===== config.mk =====
export PLATFORM = asap7
export DESIGN_NAME = flash_reader
export DESIGN_NICKNAME = d
export VERILOG_FILES = /design/src/rtl/flash_reader.sv
export SDC_FILE = /design/constraint.sdc
export NUM_CORES = 1
export LEC_CHECK = 0
export BUFFER_PORTS_ARGS = -buffer_cell BUFx4_ASAP7_75t_R
export CAP_MARGIN = 20
export CORE_UTILIZATION = 62
export CORNER = TC
export CTS_BUF_LIST = BUFx8_ASAP7_75t_R
export CTS_CLUSTER_DIAMETER = 25
export DETAILED_ROUTE_END_ITERATION = 6
export MAX_ROUTING_LAYER = M5
export PLACE_DENSITY = 0.92
export RECOVER_POWER = 100
export REMOVE_ABC_BUFFERS = 1
export SYNTH_ARGS = -nofsm -noshare
export SYNTH_HDL_FRONTEND = slang
export SYNTH_SLANG_ARGS = --single-unit

===== constraint.sdc =====
# times in ps, capacitances in fF
create_clock -name clk -period 938 [get_ports clk]
set_clock_uncertainty 15 [all_clocks]
set_input_delay 187.6 -clock clk [delete_from_list [all_inputs] [get_ports clk]]
set_output_delay 187.6 -clock clk [all_outputs]
set_load 2 [all_outputs]

===== src/rtl/flash_reader.sv =====
// flash_reader: reads a burst of words from a 16-bit asynchronous NOR flash,
// holds the address and OE for a programmable access wait, and hands the
// words downstream over a valid/ready stream through a 2-entry prefetch FIFO.
// Optional build macro: FLASH_READER_BYTESWAP_EN (store each word byte-swapped).
module flash_reader #(
    parameter int unsigned WAIT_CYCLES = 3,
    parameter int unsigned ADDR_W      = 22,
    parameter int unsigned DATA_W      = 16
) (
    input  logic              clk,
    input  logic              reset,
    input  logic              start,
    input  logic [ADDR_W-1:0] start_addr,
    input  logic [ADDR_W-1:0] word_count,
    output logic              busy,
    output logic              done,
    input  logic [DATA_W-1:0] flash_d,
    output logic [ADDR_W-1:0] flash_addr,
    output logic              flash_cs,
    output logic              flash_oe,
    output logic [DATA_W-1:0] word_data,
    output logic              word_valid,
    input  logic              word_ready
);

    localparam int unsigned WAIT_W  = 4;
    localparam int unsigned COUNT_W = 2;
    localparam int unsigned HALF_W  = DATA_W / 2;

    typedef enum logic [2:0] {
        IDLE,
        ISSUE,
        WAIT,
        SAMPLE,
        HOLD,
        FINISH
    } state_t;

    state_t              state_q, state_d;
    logic [ADDR_W-1:0]   remaining_q, remaining_d;
    logic [WAIT_W-1:0]   wait_cnt_q, wait_cnt_d;
    logic [ADDR_W-1:0]   addr_d;
    logic                busy_d, done_d, cs_d, oe_d;
    logic [COUNT_W-1:0]  count_q;
    logic [DATA_W-1:0]   tail_q;
    logic                push_c;
    logic                pop_c;
    logic [DATA_W-1:0]   push_data_c;

    // Word as stored in the FIFO
`ifdef FLASH_READER_BYTESWAP_EN
    assign push_data_c = {flash_d[HALF_W-1:0], flash_d[DATA_W-1:HALF_W]};
`else
    assign push_data_c = flash_d;
`endif

    assign pop_c = word_valid && word_ready;

    // State, control outputs and burst bookkeeping registers
    always_ff @(posedge clk) begin
        if (reset) begin
            state_q     <= IDLE;
            remaining_q <= '0;
            wait_cnt_q  <= '0;
            flash_addr  <= '0;
            busy        <= 1'b0;
            done        <= 1'b0;
            flash_cs    <= 1'b1;
            flash_oe    <= 1'b1;
        end else begin
            state_q     <= state_d;
            remaining_q <= remaining_d;
            wait_cnt_q  <= wait_cnt_d;
            flash_addr  <= addr_d;
            busy        <= busy_d;
            done        <= done_d;
            flash_cs    <= cs_d;
            flash_oe    <= oe_d;
        end
    end

    // Next-state and next-output decode for the access sequencer
    always_comb begin
        state_d     = state_q;
        remaining_d = remaining_q;
        wait_cnt_d  = wait_cnt_q;
        addr_d      = flash_addr;
        busy_d      = busy;
        done_d      = 1'b0;
        cs_d        = flash_cs;
        oe_d        = flash_oe;
        push_c      = 1'b0;

        case (state_q)
            IDLE: begin
                cs_d = 1'b1;
                oe_d = 1'b1;
                // A start coinciding with the done pulse is not accepted
                if (start && !done) begin
                    addr_d      = start_addr;
                    remaining_d = word_count;
                    busy_d      = 1'b1;
                    if (word_count == '0) begin
                        state_d = FINISH;
                    end else begin
                        state_d = ISSUE;
                    end
                end
            end

            ISSUE, HOLD: begin
                if (count_q < COUNT_W'(2)) begin
                    cs_d = 1'b0;
                    oe_d = 1'b0;
                    // OE is low through WAIT and SAMPLE; the sample edge ends SAMPLE
                    if (WAIT_CYCLES <= 1) begin
                        state_d = SAMPLE;
                    end else begin
                        wait_cnt_d = WAIT_W'(WAIT_CYCLES - 1);
                        state_d    = WAIT;
                    end
                end else begin
                    cs_d    = 1'b1;
                    oe_d    = 1'b1;
                    state_d = HOLD;
                end
            end

            WAIT: begin
                wait_cnt_d = wait_cnt_q - WAIT_W'(1);
                if (wait_cnt_q <= WAIT_W'(1)) begin
                    state_d = SAMPLE;
                end
            end

            SAMPLE: begin
                push_c      = 1'b1;
                addr_d      = flash_addr + ADDR_W'(1);
                remaining_d = remaining_q - ADDR_W'(1);
                if (remaining_q == ADDR_W'(1)) begin
                    cs_d    = 1'b1;
                    oe_d    = 1'b1;
                    state_d = FINISH;
                end else begin
                    state_d = ISSUE;
                end
            end

            FINISH: begin
                cs_d = 1'b1;
                oe_d = 1'b1;
                if (count_q == '0) begin
                    done_d  = 1'b1;
                    busy_d  = 1'b0;
                    state_d = IDLE;
                end
            end

            default: begin
                state_d = IDLE;
            end
        endcase
    end

    // Two-entry prefetch FIFO: word_data is the head register, tail_q the second slot
    always_ff @(posedge clk) begin
        if (reset) begin
            count_q    <= '0;
            tail_q     <= '0;
            word_data  <= '0;
            word_valid <= 1'b0;
        end else begin
            case ({push_c, pop_c})
                2'b10: begin
                    if (count_q == '0) begin
                        word_data <= push_data_c;
                    end else begin
                        tail_q <= push_data_c;
                    end
                    count_q    <= count_q + COUNT_W'(1);
                    word_valid <= 1'b1;
                end
                2'b01: begin
                    if (count_q == COUNT_W'(2)) begin
                        word_data <= tail_q;
                    end
                    count_q    <= count_q - COUNT_W'(1);
                    word_valid <= (count_q == COUNT_W'(2));
                end
                2'b11: begin
                    // Push only happens with one entry buffered, so the new word becomes head
                    word_data <= push_data_c;
                end
                default: begin
                end
            endcase
        end
    end

endmodule


==> run metrics, run 1 <==
Die ar.=166 um^2; Initial DRC Count=189; PortBufs=106; GPL Wtd Cong=0.621; CTS Buffer Depth=2; Starting Density=62.8%; hold buffers post-CTS=0; Setup-failing EPs final=0; Overflow after GRT=0; DIE HEIGHT=12.9 um; Post-Layout Inst Area=85.3 um^2; routed vias=5949; Synth Area per Inst=0.123 um^2; Area growth, synth to finish=15.9%; setup ws final=407 ps; fin. max-slew vios=0; Hold Vio Cnt, Final=0; status=completed; n_diodes=0; FMAX=1880 MHz; Setup WS pre-CTS=423 ps; Total Power=0.288 mW; Post-CTS Setup Bufs=0; Root Buffer Master=BUFx8; DR vias/cell=7.87; Routed Antenna Nets=0; GRT Overall Usage=15.0%; Mapped Cells=601; Clk Latency, worst-skew pair=54 ps; dpl cell area=83.2 um^2; critical path capture point type=register; clk sinks=89; Synth Cell Area=73.6 um^2; RSZ-0062 raised after global routing=false; worst vdd ir=0.00211 V; #FFs+latches synth=89; Layout fillers=591; Worst Path Arrival=563 ps; Synth warnings=1; DRC=0; Avg WL per Cell=2.08 um; global-route wire length before repair=2.53 mm; CTS tree=built; CP Max Fanout=55; Cell Rows=40; CP startpoint kind=primary input; Setup Crit Path Kind=primary input to register; H-tree levels=3; Unique masters post-synth=34; Hold WC Path Type=register to register; Setup TNS=0 ps; slew of the pin with the lowest slew margin=269 ps; placed wire-length estimate=1.09 mm; clock slew at reported path FFs=17 ps; drt total wl=1.57 mm; Worst EP required=970 ps; maximum number of pins on one net before global-route repair=57; register area share after synthesis=35.2%; relative slew slack=15.9%; Power Dens Cells=3370 nW/um^2; period utilisation layout=56.6%; die span in x=12.9 um; CTS Buf Count=9; Pleak=80.2 nW; vias in the first global route=5512; CTS resizes=0; nets=736; share of cells above drive strength 1=35.5%; clock period minus worst slack=531 ps; Max-Cap Viols=0; # IOs=107; core region area=117 um^2; drt pass-1 iters=4
-- report_power, final --
part	total, mW	internal (mW)	switching, mW
Combinational	0.0740	0.0378	0.0361
Clock	0.0796	0.0409	0.0387
Sequential	0.134	0.125	0.00900
-- worst paths after layout --
kind                                    from             end  slack (ps)  cells after the start
worst max-delay path                   reset  flash_addr[15]         407                      4
worst min-delay path            word_data[2]    word_data[2]          48                      2
worst max register to register    state_q[2]  remaining_q[2]         438                      6
worst min register to register  word_data[2]    word_data[2]          48                      2
-- synthesized netlist by cell type --
master    count  share of area, %
DFFHQNx1     89                35
INVx1        69               4.1
OR3x1        42               5.0
BUFx2        40               4.0
NOR2x1       38               4.5
OA21x2       37               5.1
AND2x2       32               3.8
OA211x2      29               4.6
OR4x1        27               3.7
NAND2x1      26               3.1
AOI21x1      24               3.8
OAI21x1      21               3.3
AO21x1       19               2.3
AND3x1       18               2.1
AND4x1       15               2.1
AO32x1       12               1.9
OR2x2        10               1.2
AND5x1        9               1.4
AO221x1       8               1.6
BUFx3         6              0.71
AOI211x1      4              0.95
AOI22x1       4              0.79
OR5x1         4              0.63
XNOR2x1       3              0.71
AO22x1        2              0.36
AO31x2        2              0.63
BUFx6f        2              0.40
XNOR2x2       2              0.44
XOR2x2        2              0.44
AO222x2       1              0.24
AOI221x1      1              0.28
OA222x2       1              0.24
OR4x2         1              0.16
OR5x2         1              0.18
-- critical path, cell delays in order --
cell	delay [ps]
BUFx2	98
INVx1	76
BUFx2	88
OA211x2	74
-- area by class of cell --
class                   count  area, um^2  share of cell area [%]
well taps                  80        2.33                    2.73
inverters                  69        3.02                    3.54
flip-flops and latches     89        26.0                    30.4
multi-input cells         395        40.9                    48.0
repair buffers            108        10.9                    12.8
clock inverters             4       0.233                   0.273
clock buffers              11        1.92                    2.26
-- per-layer routing --
| metal | track usage [%] | vias up | share of wire (%) | routed length (um) |
|---|---|---|---|---|
| M7 | - | - | 0 | 0 |
| M6 | - | 0 | 0 | 0 |
| M5 | 3.98 | 0 | 4.3 | 67 |
| M4 | 3.01 | 72 | 13 | 199 |
| M3 | 22.7 | 464 | 49 | 762 |
| M2 | 26.5 | 3145 | 34 | 541 |
| M1 | - | 2268 | - | - |
-- placed cells by master (no fill, tap or decap), drive strengths merged --
master,netlist,routed
XOR2,2,2
OR3,42,42
AOI22,4,4
INV,69,73
AND5,9,9
AND3,18,18
AOI221,1,1
AND4,15,15
AO31,2,2
NOR2,38,38
OAI21,21,21
XNOR2,5,5
OA211,29,29
OR4,28,28
OA222,1,1
AOI21,24,24
OA21,37,37
NAND2,26,26
AOI211,4,4
AO22,2,2
AO221,8,8
AO21,19,19
BUF,48,119
OR5,5,5
AND2,32,32
OR2,10,10
AO32,12,12
AO222,1,1
DFFHQN,89,89
-- flip-flops by register name, indices dropped and copies added (netlist names) --
| register | cells |
|---|---|
| flash_addr | 22 |
| remaining_q | 22 |
| done | 1 |
| word_valid | 1 |
| tail_q | 16 |
| flash_oe | 1 |
| busy | 1 |
| word_data | 16 |
| count_q | 2 |
| state_q | 3 |
| wait_cnt_q | 4 |
-- through the flow --
step                      hold slack [ps]  utilization, %  std cells
after floorplan                      45.6               -        553
after global placement               47.8            71.0        741
after detailed placement             48.3            71.0        741
after CTS                            48.4            72.8        756
after global routing                 50.3            72.8        756
final                                48.3            72.8        756
-- cells by family (layout without fill, tap and decap cells) --
logic type | Yosys count | count (layout) | synth area share [%]
compound gates | 165 | 165 | 26.1
simple gates | 223 | 223 | 27.9
buf+inv | 117 | 192 | 9.17
flops | 89 | 89 | 35.2
xor+xnor | 7 | 7 | 1.58
Note: power is estimated with default switching activity, not from simulation.
==> run 2: changes to the inputs <==
Settings changed: ABC_AREA from default to 1, CORE_UTILIZATION 62 to 53, PLACE_DENSITY 0.92 to 0.83.
Clock period 938 ps to 480 ps, I/O delays scaled along.
==> run 2 against run 1 <==
Via count is 2.7% higher. Critical path type is now register to register. Power grew to 4.2 times the previous value. Non-clock buffer count is 5 higher. Global-route usage is 1.9 points lower.
==> run metrics, run 2 <==
Hold Vio Cnt, Final=0; Hold WC Path Type=register to register; most frequent cells in the layout=BUFx4 (106), NAND2x1 (100), DFFHQNx1 (89); largest cells by area after synthesis=DFFHQNx1 (32%), NAND2x1 (11%), AOI21x1 (7.4%); Mapped Cells=686; Overflow after GRT=0; Avg WL per Cell=1.94 um; # IOs=107; global-route wire length before repair=2.76 mm; DIE HEIGHT=14.5 um; Post-CTS Setup Bufs=0; Setup TNS=0 ps; #FFs+latches synth=89; CTS tree=built; placed wire-length estimate=1.26 mm; Power Dens Cells=12600 nW/um^2; setup ws final=56.2 ps; CTS Buffer Depth=2; GPL Wtd Cong=0.612; Synth Area per Inst=0.120 um^2; critical path capture point type=register; Total Power=1.20 mW; CTS resizes=0; Routed Antenna Nets=0; period utilisation layout=88.3%; maximum number of pins on one net before global-route repair=42; Synth warnings=1; clock period minus worst slack=424 ps; drt pass-1 iters=3; Synth area leader=DFFHQNx1; worst vdd ir=0.00352 V; PortBufs=106; Starting Density=54.5%; FMAX=2360 MHz; clk sinks=89; nets=838; vias in the first global route=6017; core region area=151 um^2; Die ar.=209 um^2; routed vias=6109; Setup Crit Path Kind=register to register; Initial DRC Count=168; CP startpoint kind=register; status=completed; GRT Overall Usage=13.0%; clock slew at reported path FFs=18 ps; H-tree levels=3; share of cells above drive strength 1=32.0%; relative slew slack=39.2%; DR vias/cell=7.05; Unique masters post-synth=35; Synth Cell Area=82.2 um^2; Cell Rows=45; CP Max Fanout=37; Regs by FF count=flash_addr: 22 flops, remaining_q: 22 flops; CTS Buf Count=9; # placed instances=853; Root Buffer Master=BUFx8; RSZ-0062 raised after global routing=false; Post-synth ARST share=0%; synth cell count leaders=NAND2x1 (100), DFFHQNx1 (89), INVx1 (77), NOR2x1 (66), AOI21x1 (52); hold buffers post-CTS=0; top-area cell type share of the netlist area=31.6%; ys flop type=DFFHQNx1; count leader, synth=NAND2x1; slew of the pin with the lowest slew margin=195 ps; Worst R2R Setup Slack=56 ps; Pleak=85.7 nW; fin. max-slew vios=0; Max-Cap Viols=0; commonest non-fill, non-tap cell in the layout=BUFx4; die span in x=14.5 um; n_diodes=0; Worst EP required=506 ps; DRC=0; Setup-failing EPs final=0; Post-Layout Cell Count=867; Setup WS pre-CTS=97.3 ps; Worst Path Arrival=450 ps; register area share after synthesis=31.6%; drt total wl=1.68 mm; Clk Latency, worst-skew pair=54 ps; Finished Core Util=62.9%; Area growth, synth to finish=15.4%
==> run 2: critical path, cell delays in order (launching register included) <==
cell      delay, ps
DFFHQNx1         74
INVx1            27
AND3x1           75
BUFx2            98
AND2x2           48
NAND2x1          11
AO21x1           24
NOR2x1           11
==> run 2: report_power, final <==
part | internal [mW] | switching [mW] | total [mW]
Sequential | 0.336 | 0.0603 | 0.397
Combinational | 0.278 | 0.373 | 0.651
Clock | 0.0735 | 0.0763 | 0.150
==> run 2: path summary, 6_finish.rpt <==
path | from | endpoint | cells after the start
worst max-delay path | state_q[1] | flash_addr[16] | 7
worst min-delay path | flash_addr[8] | flash_addr[8] | 1
worst max register to register | state_q[1] | flash_addr[16] | 7
worst min register to register | flash_addr[8] | flash_addr[8] | 1
==> run 2: cells by family (layout without fill, tap and decap cells) <==
group	after synthesis	after routing	synth area share, %
and+or+nand+nor	269	269	31.5
AOI/OAI and AO/OA	204	204	27.7
buffers and inverters	120	211	8.51
DFF	89	89	31.6
xor gates and xnor gates	4	4	0.780
==> run 2: layout make-up <==
cell class / count / area (um^2)
clock inverters: 4 / 0.262
clock buffers: 10 / 1.75
flip-flops and latches: 89 / 26.0
well taps: 90 / 2.62
fillers: 781 / 56.0
repair buffers: 113 / 11.4
multi-input cells: 477 / 49.1
inverters: 84 / 3.75
==> run 2: per-layer routing <==
metal	vias up	wire length [um]	global-route usage, %
M7	-	0	-
M6	0	0	-
M5	0	50	2.99
M4	59	170	3.02
M3	360	821	20.5
M2	3252	634	22.2
M1	2438	-	-
==> run 2: through the flow <==
step                      hold WS (ps)  cell area, um^2
after global placement            45.3             93.1
after detailed placement          46.0             93.1
after floorplan                   41.8             79.0
final                             45.2             94.9
after CTS                         46.2             95.1
after global routing              49.4             94.9
